`src/rtl/decoder_pkg.sv`:
```
// Shared MIPS decode constants: opcode/funct/REGIMM encodings, the
// immediate-extension select, and the packed decode-result record.
// EXT, CMP and NPC import this package so they agree on these values.
package decoder_pkg;

    // Primary opcodes, IR[31:26]
    localparam logic [5:0] OP_SPECIAL = 6'b000000;
    localparam logic [5:0] OP_REGIMM  = 6'b000001;
    localparam logic [5:0] OP_J       = 6'b000010;
    localparam logic [5:0] OP_JAL     = 6'b000011;
    localparam logic [5:0] OP_BEQ     = 6'b000100;
    localparam logic [5:0] OP_BNE     = 6'b000101;
    localparam logic [5:0] OP_BLEZ    = 6'b000110;
    localparam logic [5:0] OP_BGTZ    = 6'b000111;
    localparam logic [5:0] OP_ADDIU   = 6'b001001;
    localparam logic [5:0] OP_ORI     = 6'b001101;
    localparam logic [5:0] OP_LUI     = 6'b001111;
    localparam logic [5:0] OP_LW      = 6'b100011;
    localparam logic [5:0] OP_SW      = 6'b101011;

    // SPECIAL funct codes, IR[5:0]
    localparam logic [5:0] FN_JR   = 6'b001000;
    localparam logic [5:0] FN_ADDU = 6'b100001;
    localparam logic [5:0] FN_SUBU = 6'b100011;

    // REGIMM sub-opcodes carried in the rt field
    localparam logic [4:0] RT_BLTZ = 5'b00000;
    localparam logic [4:0] RT_BGEZ = 5'b00001;

    // Register written by jal
    localparam logic [4:0] REG_RA = 5'd31;

    // Immediate-extension select; 2'b11 is unused
    typedef enum logic [1:0] {
        ZERO_EXT = 2'b00,
        SIGN_EXT = 2'b01,
        HIGH_EXT = 2'b10
    } ext_op_e;

    // Complete decode result for one instruction
    typedef struct packed {
        ext_op_e    ext_op;
        logic       beq;
        logic       bne;
        logic       bltz;
        logic       blez;
        logic       bgtz;
        logic       bgez;
        logic       isb;
        logic       isj;
        logic       isjr;
        logic       reg_write;
        logic       mem_write;
        logic [4:0] a3;
        logic       illegal;
    } decode_t;

endpackage

```
`src/rtl/decoder_comb.sv`:
```
// Purely combinational MIPS instruction decode. Produces the full decode
// record from the instruction word; unsupported encodings yield a record
// with only the illegal flag set.
module decoder_comb
    import decoder_pkg::*;
(
    input  logic [31:0] ir_i,
    output decode_t     dec_o
);

    logic [5:0] opcode;
    logic [4:0] rt;
    logic [4:0] rd;
    logic [5:0] funct;
    logic       bad;
    decode_t    dec;

    assign opcode = ir_i[31:26];
    assign rt     = ir_i[20:16];
    assign rd     = ir_i[15:11];
    assign funct  = ir_i[5:0];

    // Decode opcode/funct into control flags, extension select and destination
    always_comb begin
        // NOTE: every output of this block gets a default before the case, so
        // no path can leave a value unassigned and infer a latch.
        dec = '0;
        bad = 1'b0;
        case (opcode)
            OP_SPECIAL: begin
                case (funct)
                    FN_ADDU, FN_SUBU: begin
                        dec.reg_write = 1'b1;
                        dec.a3        = rd;
                    end
                    FN_JR:   dec.isjr = 1'b1;
                    // Only the all-zero word (sll $0,$0,0) is accepted as nop
                    default: bad = (ir_i != 32'd0);
                endcase
            end
            OP_REGIMM: begin
                case (rt)
                    RT_BLTZ: dec.bltz = 1'b1;
                    RT_BGEZ: dec.bgez = 1'b1;
                    default: bad = 1'b1;
                endcase
            end
            OP_BEQ:  dec.beq  = 1'b1;
            OP_BNE:  dec.bne  = 1'b1;
            OP_BLEZ: dec.blez = 1'b1;
            OP_BGTZ: dec.bgtz = 1'b1;
            OP_J:    dec.isj  = 1'b1;
            OP_JAL: begin
                dec.isj       = 1'b1;
                dec.reg_write = 1'b1;
                dec.a3        = REG_RA;
            end
            OP_ORI: begin
                dec.reg_write = 1'b1;
                dec.a3        = rt;
            end
            OP_LUI: begin
                dec.ext_op    = HIGH_EXT;
                dec.reg_write = 1'b1;
                dec.a3        = rt;
            end
            OP_ADDIU, OP_LW: begin
                dec.ext_op    = SIGN_EXT;
                dec.reg_write = 1'b1;
                dec.a3        = rt;
            end
            OP_SW: begin
                dec.ext_op    = SIGN_EXT;
                dec.mem_write = 1'b1;
            end
            default: bad = 1'b1;
        endcase

        // All branches sign-extend their offset
        dec.isb = dec.beq | dec.bne | dec.bltz | dec.blez | dec.bgtz | dec.bgez;
        if (dec.isb) begin
            dec.ext_op = SIGN_EXT;
        end

        // An illegal encoding suppresses every other output
        if (bad) begin
            dec         = '0;
            dec.illegal = 1'b1;
        end
    end

    assign dec_o = dec;

endmodule

```
`src/rtl/decoder.sv`:
```
// MIPS instruction decoder top. Wraps decoder_comb and optionally adds one
// register stage on all outputs.
// Build option: define DECODER_PIPE_EN to register the outputs (one-cycle
// latency, asynchronous active-low clear); otherwise outputs are purely
// combinational and clk/reset are unused.
module decoder
    import decoder_pkg::*;
(
    input  logic        clk,
    input  logic        reset,
    input  logic [31:0] IR,
    output logic [1:0]  EXTop,
    output logic        beq,
    output logic        bne,
    output logic        bltz,
    output logic        blez,
    output logic        bgtz,
    output logic        bgez,
    output logic        isb,
    output logic        isj,
    output logic        isjr,
    output logic        RegWrite,
    output logic        MemWrite,
    output logic [4:0]  A3,
    output logic        illegal
);

    decode_t dec_d;
    decode_t dec_out;

    decoder_comb u_comb (
        .ir_i  (IR),
        .dec_o (dec_d)
    );

`ifdef DECODER_PIPE_EN
    decode_t dec_q;

    // Output register stage, cleared asynchronously while reset is low
    always_ff @(posedge clk or negedge reset) begin
        // NOTE: sequential state uses non-blocking assignment so every flop
        // samples its input from before the edge.
        if (!reset) begin
            dec_q <= '0;
        end else begin
            dec_q <= dec_d;
        end
    end

    assign dec_out = dec_q;
`else
    // Combinational build: clock and reset are intentionally unused
    logic unused_clk_reset;
    assign unused_clk_reset = clk ^ reset;
    assign dec_out = dec_d;
`endif

    assign EXTop    = dec_out.ext_op;
    assign beq      = dec_out.beq;
    assign bne      = dec_out.bne;
    assign bltz     = dec_out.bltz;
    assign blez     = dec_out.blez;
    assign bgtz     = dec_out.bgtz;
    assign bgez     = dec_out.bgez;
    assign isb      = dec_out.isb;
    assign isj      = dec_out.isj;
    assign isjr     = dec_out.isjr;
    assign RegWrite = dec_out.reg_write;
    assign MemWrite = dec_out.mem_write;
    assign A3       = dec_out.a3;
    assign illegal  = dec_out.illegal;

endmodule

```
`config.mk`:
```
export PLATFORM = asap7
export DESIGN_NAME = decoder
export DESIGN_NICKNAME = d
export VERILOG_FILES = /design/src/rtl/decoder_pkg.sv /design/src/rtl/decoder_comb.sv /design/src/rtl/decoder.sv
export SDC_FILE = /design/constraint.sdc
export NUM_CORES = 1
export LEC_CHECK = 0
export BUFFER_PORTS_ARGS = -buffer_cell BUFx2_ASAP7_75t_R
export CORE_UTILIZATION = 39
export CORNER = WC
export DETAILED_ROUTE_END_ITERATION = 16
export PLACE_DENSITY = 0.82
export REMOVE_ABC_BUFFERS = 1
export SETUP_SLACK_MARGIN = 40.0
export SLEW_MARGIN = 15
export SYNTH_ARGS = -nofsm -noshare
export SYNTH_HDL_FRONTEND = slang
export SYNTH_SLANG_ARGS = --single-unit
```
`constraint.sdc`:
```
# times in ps, capacitances in fF
create_clock -name vclk -period 790
set_clock_uncertainty 10 [all_clocks]
set_input_delay 158 -clock vclk [all_inputs]
set_output_delay 158 -clock vclk [all_outputs]
set_load 2 [all_outputs]
```
`asap7_excerpts/config.mk`:
```
# Excerpt of asap7/config.mk
# A value set with ?= is a default, which the design's own settings replace.
export DONT_USE_CELLS          = *x1p*_ASAP7* *xp*_ASAP7*
export DONT_USE_CELLS          += SDF* ICG*
export IO_PLACER_H             ?= M4
export IO_PLACER_V             ?= M5
export PLACE_DENSITY ?= 0.60
export MIN_ROUTING_LAYER       ?= M2
export MIN_CLK_ROUTING_LAYER   ?= M4
export MAX_ROUTING_LAYER       ?= M7
```
`asap7_excerpts/tech.lef`:
```
# Excerpt of asap7/lef/asap7_tech_1x_201209.lef
LAYER M1
  TYPE ROUTING ;
  DIRECTION VERTICAL ;
  PITCH 0.036 ;
  WIDTH 0.018 ;
END M1
LAYER M2
  TYPE ROUTING ;
  DIRECTION HORIZONTAL ;
  WIDTH 0.018 ;
  PITCH 0.045 0.036 ;
END M2
LAYER M3
  TYPE ROUTING ;
  DIRECTION VERTICAL ;
  PITCH 0.036 ;
  WIDTH 0.018 ;
END M3
LAYER M4
  TYPE ROUTING ;
  DIRECTION HORIZONTAL ;
  PITCH 0.048 ;
  WIDTH 0.024 ;
END M4
LAYER M5
  TYPE ROUTING ;
  DIRECTION VERTICAL ;
  PITCH 0.048 ;
  WIDTH 0.024 ;
END M5
LAYER M6
  TYPE ROUTING ;
  DIRECTION HORIZONTAL ;
  PITCH 0.064 ;
  WIDTH 0.032 ;
END M6
LAYER M7
  TYPE ROUTING ;
  DIRECTION VERTICAL ;
  PITCH 0.064 ;
  WIDTH 0.032 ;
  TYPE ROUTING ;
  DIRECTION VERTICAL ;
END M7
# Excerpt of asap7/lef/asap7sc7p5t_28_R_1x_220121a.lef
SITE asap7sc7p5t
  CLASS CORE ;
  SIZE 0.054 BY 0.270 ;
END asap7sc7p5t
```
`asap7_excerpts/setRC.tcl`:
```
# Excerpt of asap7/setRC.tcl
# kohm/um and fF/um, for estimates until the routed wires are extracted.
set_layer_rc -layer M2 -resistance 4.62311E-02 -capacitance 1.84542E-01
set_layer_rc -layer M3 -resistance 3.63251E-02 -capacitance 1.53955E-01
set_layer_rc -layer M4 -resistance 2.03083E-02 -capacitance 1.89434E-01
set_layer_rc -layer M5 -resistance 1.93005E-02 -capacitance 1.71593E-01
set_layer_rc -layer M6 -resistance 1.18619E-02 -capacitance 1.76146E-01
set_layer_rc -layer M7 -resistance 1.25311E-02 -capacitance 1.47030E-01
set_wire_rc -signal -resistance 3.23151E-02 -capacitance 1.73323E-01
set_wire_rc -clock -resistance 5.13971E-02 -capacitance 1.44549E-01
```
`asap7_excerpts/cells.lib`:
```
/* An excerpt, not the whole library; the values are those that the flow read. It holds, for a
   selection of cell families, the type with the most instances after synthesis of the first run. It
   also covers part of the worst setup path after layout of the first run. Delay tables are given
   for some arcs of that path. Units and nominal conditions, the same in each file, are given once.
   Other cells, attributes and tables are omitted. */
/* asap7/lib/NLDM/asap7sc7p5t_AO_RVT_SS_nldm_211120.lib.gz */
library (asap7sc7p5t_AO_RVT_SS_nldm_211120) {
  delay_model : table_lookup;
  capacitive_load_unit (1,ff);
  leakage_power_unit : "1pW";
  time_unit : "1ps";
  voltage_unit : "1V";
  nom_temperature : 100;
  nom_voltage : 0.63;
  operating_conditions (PVT_0P63V_100C) {
    process : 1;
    temperature : 100;
    voltage : 0.63;
  }
  cell (AO221x2_ASAP7_75t_R) {
    area : 0.16038;
    leakage_power () {
      value : 2148.93;
    }
    pin (Y) {
      direction : output;
      function : "(A1 * A2) + (B1 * B2) + (C)";
    }
    pin (A1) {
      direction : input;
      capacitance : 0.436488;
    }
    pin (A2) {
      direction : input;
      capacitance : 0.404571;
    }
    pin (B1) {
      direction : input;
      capacitance : 0.483565;
    }
    pin (B2) {
      direction : input;
      capacitance : 0.450588;
    }
    pin (C) {
      direction : input;
      capacitance : 0.447812;
    }
  }
}
/* asap7/lib/NLDM/asap7sc7p5t_INVBUF_RVT_SS_nldm_220122.lib.gz */
library (asap7sc7p5t_INVBUF_RVT_SS_nldm_211120) {
  lu_table_template (delay_template_7x7_x1) {
    variable_1 : input_net_transition;
    variable_2 : total_output_net_capacitance;
  }
  cell (BUFx2_ASAP7_75t_R) {
    area : 0.0729;
    pin (Y) {
      direction : output;
      function : "A";
      timing () {
        related_pin : "A";
        timing_sense : positive_unate;
        timing_type : combinational;
        cell_rise (delay_template_7x7_x1) {
          index_1 ("5, 10, 20, 40, 80, 160, 320");
          index_2 ("1.44, 2.88, 5.76, 11.52, 23.04, 46.08, 92.16");
          values ( \
            "24.4071, 29.7048, 39.3654, 58.0474, 95.0163, 168.819, 316.285", \
            "26.3042, 31.6256, 41.1868, 59.9505, 96.839, 170.67, 318.201", \
            "29.897, 35.1704, 44.8399, 63.53, 100.531, 174.337, 321.807", \
            "36.702, 41.9959, 51.6744, 70.2806, 107.291, 181.112, 328.579", \
            "46.8935, 52.3365, 62.1418, 80.8792, 117.768, 191.583, 339.081", \
            "60.9308, 66.7068, 76.5867, 95.437, 132.318, 205.994, 353.48", \
            "79.8397, 86.3696, 96.8407, 115.442, 152.355, 226.391, 373.977" \
          );
        }
      }
    }
    pin (A) {
      direction : input;
      capacitance : 0.5065;
    }
  }
  cell (INVx1_ASAP7_75t_R) {
    area : 0.04374;
    leakage_power () {
      value : 707.158;
    }
    pin (Y) {
      direction : output;
      function : "!A";
    }
    pin (A) {
      direction : input;
      capacitance : 0.578766;
    }
  }
}
/* asap7/lib/NLDM/asap7sc7p5t_SIMPLE_RVT_SS_nldm_211120.lib.gz */
library (asap7sc7p5t_SIMPLE_RVT_SS_nldm_211120) {
  lu_table_template (delay_template_7x7_x1) {
    variable_1 : input_net_transition;
    variable_2 : total_output_net_capacitance;
  }
  cell (AND3x1_ASAP7_75t_R) {
    area : 0.08748;
    leakage_power () {
      value : 1507.8;
    }
    pin (Y) {
      direction : output;
      function : "(A * B * C)";
    }
    pin (A) {
      direction : input;
      capacitance : 0.548668;
    }
    pin (B) {
      direction : input;
      capacitance : 0.511133;
    }
    pin (C) {
      direction : input;
      capacitance : 0.510343;
    }
  }
  cell (NOR2x1_ASAP7_75t_R) {
    area : 0.08748;
    leakage_power () {
      value : 1352.53;
    }
    pin (Y) {
      direction : output;
      function : "(!A * !B)";
    }
    pin (A) {
      direction : input;
      capacitance : 0.940205;
    }
    pin (B) {
      direction : input;
      capacitance : 0.955654;
    }
  }
  cell (OR4x1_ASAP7_75t_R) {
    area : 0.10206;
    leakage_power () {
      value : 1032.95;
    }
    pin (Y) {
      direction : output;
      function : "(A) + (B) + (C) + (D)";
      timing () {
        related_pin : "D";
        timing_sense : positive_unate;
        timing_type : combinational;
        cell_fall (delay_template_7x7_x1) {
          index_1 ("5, 10, 20, 40, 80, 160, 320");
          index_2 ("0.72, 1.44, 2.88, 5.76, 11.52, 23.04, 46.08");
          values ( \
            "56.8821, 63.1783, 73.3117, 90.016, 119.582, 175.923, 287.422", \
            "57.9101, 64.2198, 74.318, 91.0416, 120.609, 176.954, 288.462", \
            "59.705, 66.0229, 76.118, 92.8381, 122.403, 178.752, 290.258", \
            "62.8918, 69.2171, 79.3043, 96.0238, 125.631, 181.93, 293.455", \
            "68.3739, 74.7798, 84.9038, 101.72, 131.353, 187.615, 299.114", \
            "75.2236, 81.9544, 92.5313, 109.861, 140.027, 196.596, 308.073", \
            "85.4376, 92.6479, 103.887, 121.816, 152.666, 209.758, 321.758" \
          );
        }
      }
    }
    pin (A) {
      direction : input;
      capacitance : 0.553988;
    }
    pin (B) {
      direction : input;
      capacitance : 0.50988;
    }
    pin (C) {
      direction : input;
      capacitance : 0.505853;
    }
    pin (D) {
      direction : input;
      capacitance : 0.524946;
    }
  }
}
```
# The excerpt's cells in the synthesized netlist of the first run
[synth_cell_usage]
columns = ["cell_type", "count", "total_area_um2"]
rows = [
  ["INVx1", 9, 0.394],
  ["AND3x1", 8, 0.700],
  ["NOR2x1", 7, 0.612],
  ["OR4x1", 6, 0.612],
  ["AO221x2", 5, 0.802],
  ["BUFx2", 2, 0.146],
  ["other types (16)", 27, 3.120],
  ["total", 64, 6.386],
]

# Cell delays on the worst setup path of the routed design of the first run
# Loads are pin plus wire capacitance. Wire resistance can move a delay away from a plain table lookup.
[layout_path_start]
path_type = "input to output"
input_arrival_ps = 158.0
[layout_arcs]
columns = ["cell_type", "pins", "edges", "wire_delay_in_ps", "input_slew_ps", "load_fF", "arc_delay_ps"]
rows = [
  ["BUFx2", "A->Y", "fall->fall", 0.1, 0.2, 4.59, 35.3],
  ["OR4x1", "D->Y", "fall->fall", 0.3, 31.3, 2.91, 78.0],
  ["OR3x1", "C->Y", "fall->fall", 0.3, 45.4, 1.95, 59.4],
  ["NOR2x1", "A->Y", "fall->rise", 0.1, 31.8, 3.69, 40.4],
  ["AO221x2", "B1->Y", "rise->rise", 0.7, 62.5, 0.55, 54.8],
  ["BUFx2", "A->Y", "rise->rise", 0.0, 17.7, 2.33, 32.2],
]
[layout_capture]
t_arrival_ps = 459.8
required_time_ps = 622.0
path_slack_ps = 162.2

==> impl_summary.md, run 1 <==
Layout
The final net count is 148. In the final layout, flip-flops and latches occupy 0 sq um. The finished cells cover 10.6 sq um.

The number of clock buffer instances in the layout is 0. Sequential cells placed in the final layout were counted as 0. In the final layout, the share of cells above drive strength 1 is 0.598. After filler insertion, the fill cell instance count of the layout stands at 104. The area added between synthesis and finish is 66.4%. Measured on the finished design, the core utilization comes to 0.704. The number of antenna diodes in the final layout is 0. In the final layout, the multi-input gates occupy 5.70 sq um.

Place
The post-placement cell area is 10.6 sq um. The count of port buffers added during placement is 51. The half-perimeter wire length after placement is 192 um.

The placer congestion estimate is 0.520. Before CTS, the worst setup slack after placement is 163 ps.

Drt
The routed design uses 36 um of M4 wire. The final layout contains routed wiring with a total length of 224 um. The M2 wire length is 73 um. The remaining antenna violation count after routing is 0. The first detailed-routing pass ran for 2 iterations.

The overall via count from detail_route is 923. For this run, design rule violations remaining after detail routing come to 0. The number of design-rule violations left by the first detailed-router iteration is 15. The routed length per placed instance is 1.60 um.

In the routed layout, each cell is associated on average with a via count of 6.59. Wire segments on M3 add up to 98 um in the final route.

Worst setup path
In this run the worst path has a maximum fanout of 7. The critical path's top delay family is simple AND/OR/NAND/NOR gates. Data on the critical path arrives at its endpoint at 460 ps. The category of the worst setup path capture point is a primary output. The cell with the largest stage delay on the worst path is OR4x1_ASAP7_75t_R. The worst setup path is launched from an input pin. The total buffers and inverters traversed by the critical path is 2.

The classification of the worst setup path is in2out. For this run, the slowest stage of the critical path takes 78 ps. The data required time at the worst endpoint is 622 ps. The most used cell along the critical path is BUFx2_ASAP7_75t_R. The signal on the critical path passes through BUFx2 > OR4x1 > OR3x1 > NOR2x1 > AO221x2 > BUFx2.

Synthesis
Of the post-synthesis cell area, the dominant cell type holds 0.126. A synthesized cell averages 0.0998 sq um. After synthesis, the cell types taking the most area are AO221x2_ASAP7_75t_R (13%), AND3x1_ASAP7_75t_R (11%), NOR2x1_ASAP7_75t_R (9.6%), OR4x1_ASAP7_75t_R (9.6%), AND5x1_ASAP7_75t_R (7.3%). The share of the Yosys chip area taken by registers is 0. The number of distinct library cells after synthesis is 22. Of all cell types, the one taking the most synthesized area is AO221x2_ASAP7_75t_R. Synthesis produced 64 cells.

The synthesis warning total is 1. The cell area after technology mapping is 6.39 sq um.

Global route
In the global route stage, overall resource usage came out at 0.0744. The most used routing layer in global routing is M3. The M4 capacity usage during global routing is 0.0346. The M2 demand-to-capacity share in global routing is 0.145. The global-route wire length before repair is 364 um. The M3 track demand over resource in global routing is 0.155. After global routing the overflow that remains totals 0. Entering global routing, the biggest net connects 12 pins. The number of global-route vias before repair is 884.

Die
Measured along the x axis, the die boundary spans 6.05 um. The die covers 36.6 sq um. The core region is 15.1 sq um. In this run the vertical extent of the chip is 6.05 um.

The starting density of the core is 0.423. The count of pins on the block boundary is 53. The cell row count is 14.

STA
Static timing analysis puts the maximum clock frequency at 1590 MHz. The measured slew at the worst slew-check pin is 80.9 ps. The portion of the clock cycle consumed by the worst path in the final layout is 0.795.

The final-report max-slew violation count was 0. Subtracting the final worst setup slack from the clock period gives 628 ps. The worst relative slew slack is 0.747. The number of hold violations in the final report came to 0.

Setup repair after global routing left no endpoint under its margin. The final-report setup violation count is 0. In the post-route analysis, the smallest setup slack over all paths is 162 ps. Across all hold checks on the routed design, the worst slack comes to 380 ps. The final sum of negative setup slack is 0 ps.

Clocking
Post-CTS repair changed the size of 0 cells. Post-CTS timing repair inserted 0 buffers for setup. The number of hold buffers added after cts is 0.

Hold path
The class of the most critical hold timing path is in2out.

Status
The flow ran to the end, and the final reports show no timing, DRC or antenna violations.

Power
In this run the static leakage power is 139 nW. The power density over cell area is 621 mW/mm^2. Across the VDD grid, the largest voltage drop is 0.000140 V.

Run
The number of max-cap violations is 0.
[power by group]
part           leakage (nW)  internal, mW  switching, mW
registers                 0             0              0
logic                   139       0.00337        0.00308
clock network             0             0              0
[through the flow]
step           instances  total power, mW
2_1_floorplan         61          0.00269
3_3_place_gp         140          0.00649
3_5_place_dp         140          0.00656
4_1_cts              140          0.00657
5_1_grt              140          0.00689
6_report             140          0.00660
[cells in the final DEF, fill, tap and decap left out, drive strengths merged]
master,n
BUF,51
INV,9
AND3,8
OR4,8
NOR2,7
AO221,5
AND5,4
OR3,4
OR5,3
AO21,3
OA211,2
NAND2,2
OA21,1
OR2,1
OA31,1
AO211,1
AND4,1
AND2,1
[per-layer routing]
layer | part of all wire | vias to the layer above
M1 | - | 354
M5 | 0.067 | 0
M2 | 0.33 | 471
M7 | 0 | -
M4 | 0.16 | 19
M3 | 0.44 | 79
M6 | 0 | 0
[final timing paths]
check / cells past startpoint / endpoint / startpoint
max: 6 / A3[0] / IR[28]
min: 3 / bltz / IR[16]
[kinds of logic (layout without fill, tap and decap cells)]
kind of cell | after synthesis | in the layout | synth area share
AO/OA/AOI/OAI | 13 | 13 | 0.292
buffers and inverters | 12 | 60 | 0.107
AND/OR/NAND/NOR | 39 | 39 | 0.600
[final cells by class]
| class | count | area share |
|---|---|---|
| Multi-Input combinational cell | 52 | 0.536 |
| Timing Repair Buffer | 51 | 0.350 |
| Inverter | 9 | 0.0370 |
| Tap cell | 28 | 0.0768 |
[cells in the mapped netlist (all sizes together)]
master  count
OR3         4
OR4         8
AND2        1
INV         9
NOR2        7
AND3        8
AO211       1
AND4        1
OR2         1
OA21        1
AO221       5
OA31        1
OA211       2
BUF         3
NAND2       2
AND5        4
AO21        3
OR5         3
Note: power is estimated with default switching activity, not from simulation.
==> inputs of run 2 (changes only) <==
- CORE_UTILIZATION: 39 -> 35
- PLACE_DENSITY: 0.82 -> 0.78
- clock period: 790 -> 560 ps (I/O delays scaled with it)
==> run 2 against run 1 <==
Core utilization decreased by 2.7 points. First-iteration DRC count down 20%. Final cell count increased by 8.6%. Combinational power up 50%. Via count increased by 1.3%. Power increased by 51%. Global-route usage shrank 0.93 points. Clock-buffer cell count did not move. Flip-flop and latch count unchanged. Setup slack worse by 120 ps. Critical path depth is 1 higher. Non-clock buffer count is 10 higher. Largest power group unchanged.
==> impl_summary.md, run 2 (synthesis results as in run 1) <==
Status
Status: complete, no violations (unchanged).

Clocking
The number of hold buffers added after cts is 0 (unchanged).

Die
The cell row count is 15 (was 14). The core region area is 17.1 sq um (was 15.1 sq um). The horizontal die dimension came to 6.27 um (was 6.05 um).

The die outline area is 39.3 sq um (was 36.6 sq um). The count of pins on the block boundary came to 53 (unchanged). The starting density of the core was 0.374 (was 0.423). The die height is 6.27 um (was 6.05 um).

Drt
The overall via count from detail_route is 935 (was 923). The total wire length after detailed routing is 232 um (was 224 um). The remaining antenna violation count after routing is 0 (unchanged). The number of design-rule violations left by the first detailed-router iteration was 12 (was 15). The routed length on M4 is 28 um (was 36 um). The M2 wire length came to 81 um (was 73 um).

The ratio of routed vias to standard cells was 6.15 (was 6.59). The number of iterations in the first detailed-routing pass came to 4 (was 2). The detailed-route DRC error count is 0 (unchanged).

The routed length per placed instance was 1.53 um (was 1.60 um). The M3 routed wirelength is 105 um (was 98 um).

Layout
The most common library cell in the layout ignoring fill and taps is BUFx2_ASAP7_75t_R (unchanged). The final design area excluding fillers is 11.5 sq um (was 10.6 sq um). The layout sequential cell count is 0 (unchanged). Commonest non-fill, non-tap cells in the layout: BUFx2_ASAP7_75t_R (56), INVx1_ASAP7_75t_R (9), AND3x1_ASAP7_75t_R (8) (was BUFx2_ASAP7_75t_R (51), INVx1_ASAP7_75t_R (9), AND3x1_ASAP7_75t_R (8)).

The final net count is 158 (was 148). The footprint of the flip-flops and latches is 0 sq um (unchanged). The number of antenna diodes is 0 (unchanged).

The post-route core utilization was 0.677 (was 0.704). The layout cell share with drive strength beyond 1 was 0.639 (was 0.598). The area added between synthesis and finish is 80.8% (was 66.4%). The number of clock buffer instances in the layout is 0 (unchanged).

Place
The half-perimeter wire length after placement was 193 um (was 192 um). The count of port buffers added during placement is 51 (unchanged). The setup slack at placement is 33.0 ps (was 163 ps).

The post-placement cell area came to 11.1 sq um (was 10.6 sq um). The placer congestion estimate is 0.497 (was 0.520).

STA
Unrepaired setup endpoints after global routing: yes (was no). The measured slew at the worst slew-check pin came to 60.4 ps (was 80.9 ps). The final critical delay including setup and external delays is 515 ps.

The final-report max-slew violation count is 0 (unchanged). The final-report setup violation count is 0 (unchanged). The number of hold violations in the final report came to 0 (unchanged). The worst setup slack after layout is 44.6 ps (was 162 ps). The worst relative slew slack is 0.811 (was 0.747).

In the finished design, the share of the clock period the worst path needs comes to 0.920. The final sum of negative setup slack is 0 ps (unchanged). The maximum achievable frequency is 1940 MHz.

Global route
The global-route wire length before repair came to 361 um (was 364 um). The number of global-route vias before repair is 922 (was 884). The maximum number of pins on one net before global-route repair is 12 (unchanged).

The residual overflow from global routing is 0 (unchanged). The global routing usage summed across all routing layers is 0.0652 (was 0.0744).

Hold path
The class of the most critical hold timing path is in2out (unchanged).

Worst setup path
The data arrival time of the worst path was 393 ps (was 460 ps). The category of the worst setup path capture point is a primary output (unchanged). The data required time at the worst endpoint is 438 ps (was 622 ps). The critical path's top delay family is simple AND/OR/NAND/NOR gates (unchanged). The maximum fanout along the worst path came to 3 (was 7).

The classification of the worst setup path was in2out (unchanged). The peak per-stage delay on the critical path is 80 ps (was 78 ps). The critical path launch point type is an input pin (unchanged). The total buffers and inverters traversed by the critical path is 4 (was 2).

The cell with the largest stage delay on the worst path is OR4x2_ASAP7_75t_R (was OR4x1_ASAP7_75t_R). Worst path cell trace: BUFx2 > OR4x1 > BUFx3 > OR4x2 > BUFx3 > NOR2x1 > BUFx2 (was BUFx2 > OR4x1 > OR3x1 > NOR2x1 > AO221x2 > BUFx2).

Run
The number of max-cap violations came to 0 (unchanged).

Power
The maximum VDD drop was 0.000227 V (was 0.000140 V). The leakage power is 156 nW (was 139 nW). The power density over cell area came to 860 mW/mm^2 (was 621 mW/mm^2).
[run 2: changes by cell type in the layout (fill, tap and decap cells not counted)]
| cell | before | now |
|---|---|---|
| BUFx2_ASAP7_75t_R | 51 | 56 |
| BUFx3_ASAP7_75t_R | 0 | 5 |
| NOR2x1_ASAP7_75t_R | 7 | 6 |
| NOR2x2_ASAP7_75t_R | 0 | 1 |
[run 2: per-layer routing]
metal  part of all wire  up-vias  track usage
M1                    -      374            -
M2                 0.35      454        0.130
M3                 0.45       87        0.133
M4                 0.12       20       0.0227
M5                0.073        0       0.0316
M6                    0        0            0
M7                    0        -            0
[run 2: timing repair]
action,CTS,global route
setup buffers,3,2
gates resized for setup,0,3
endpoints found under the setup margin,6,7
pin swaps,4,5
[run 2: final timing paths]
path | startpoint | to | slack (ps) | cells past startpoint
worst max-delay path | IR[20] | bgez | 45 | 7
worst min-delay path | IR[16] | bltz | 284 | 3
[run 2: power by group]
group          switching [mW]  total, mW  internal [mW]  leakage [nW]
Clock                       0          0              0             0
Sequential                  0          0              0             0
Combinational         0.00456    0.00993        0.00522           156
[run 2: stage by stage]
stage          power, mW  instances  hold WS (ps)
2_1_floorplan    0.00377         61           231
3_3_place_gp     0.00954        147           287
3_5_place_dp     0.00968        147           288
4_1_cts          0.00983        150           289
5_1_grt           0.0103        152           287
6_report         0.00993        152           284
[run 2: cell type report]
type	count	area [sq um]
Inverter	9	0.394
Tap cell	30	0.875
Timing Repair Buffer	61	4.52
Multi-Input combinational cell	52	5.76
Fill cell	128	5.51
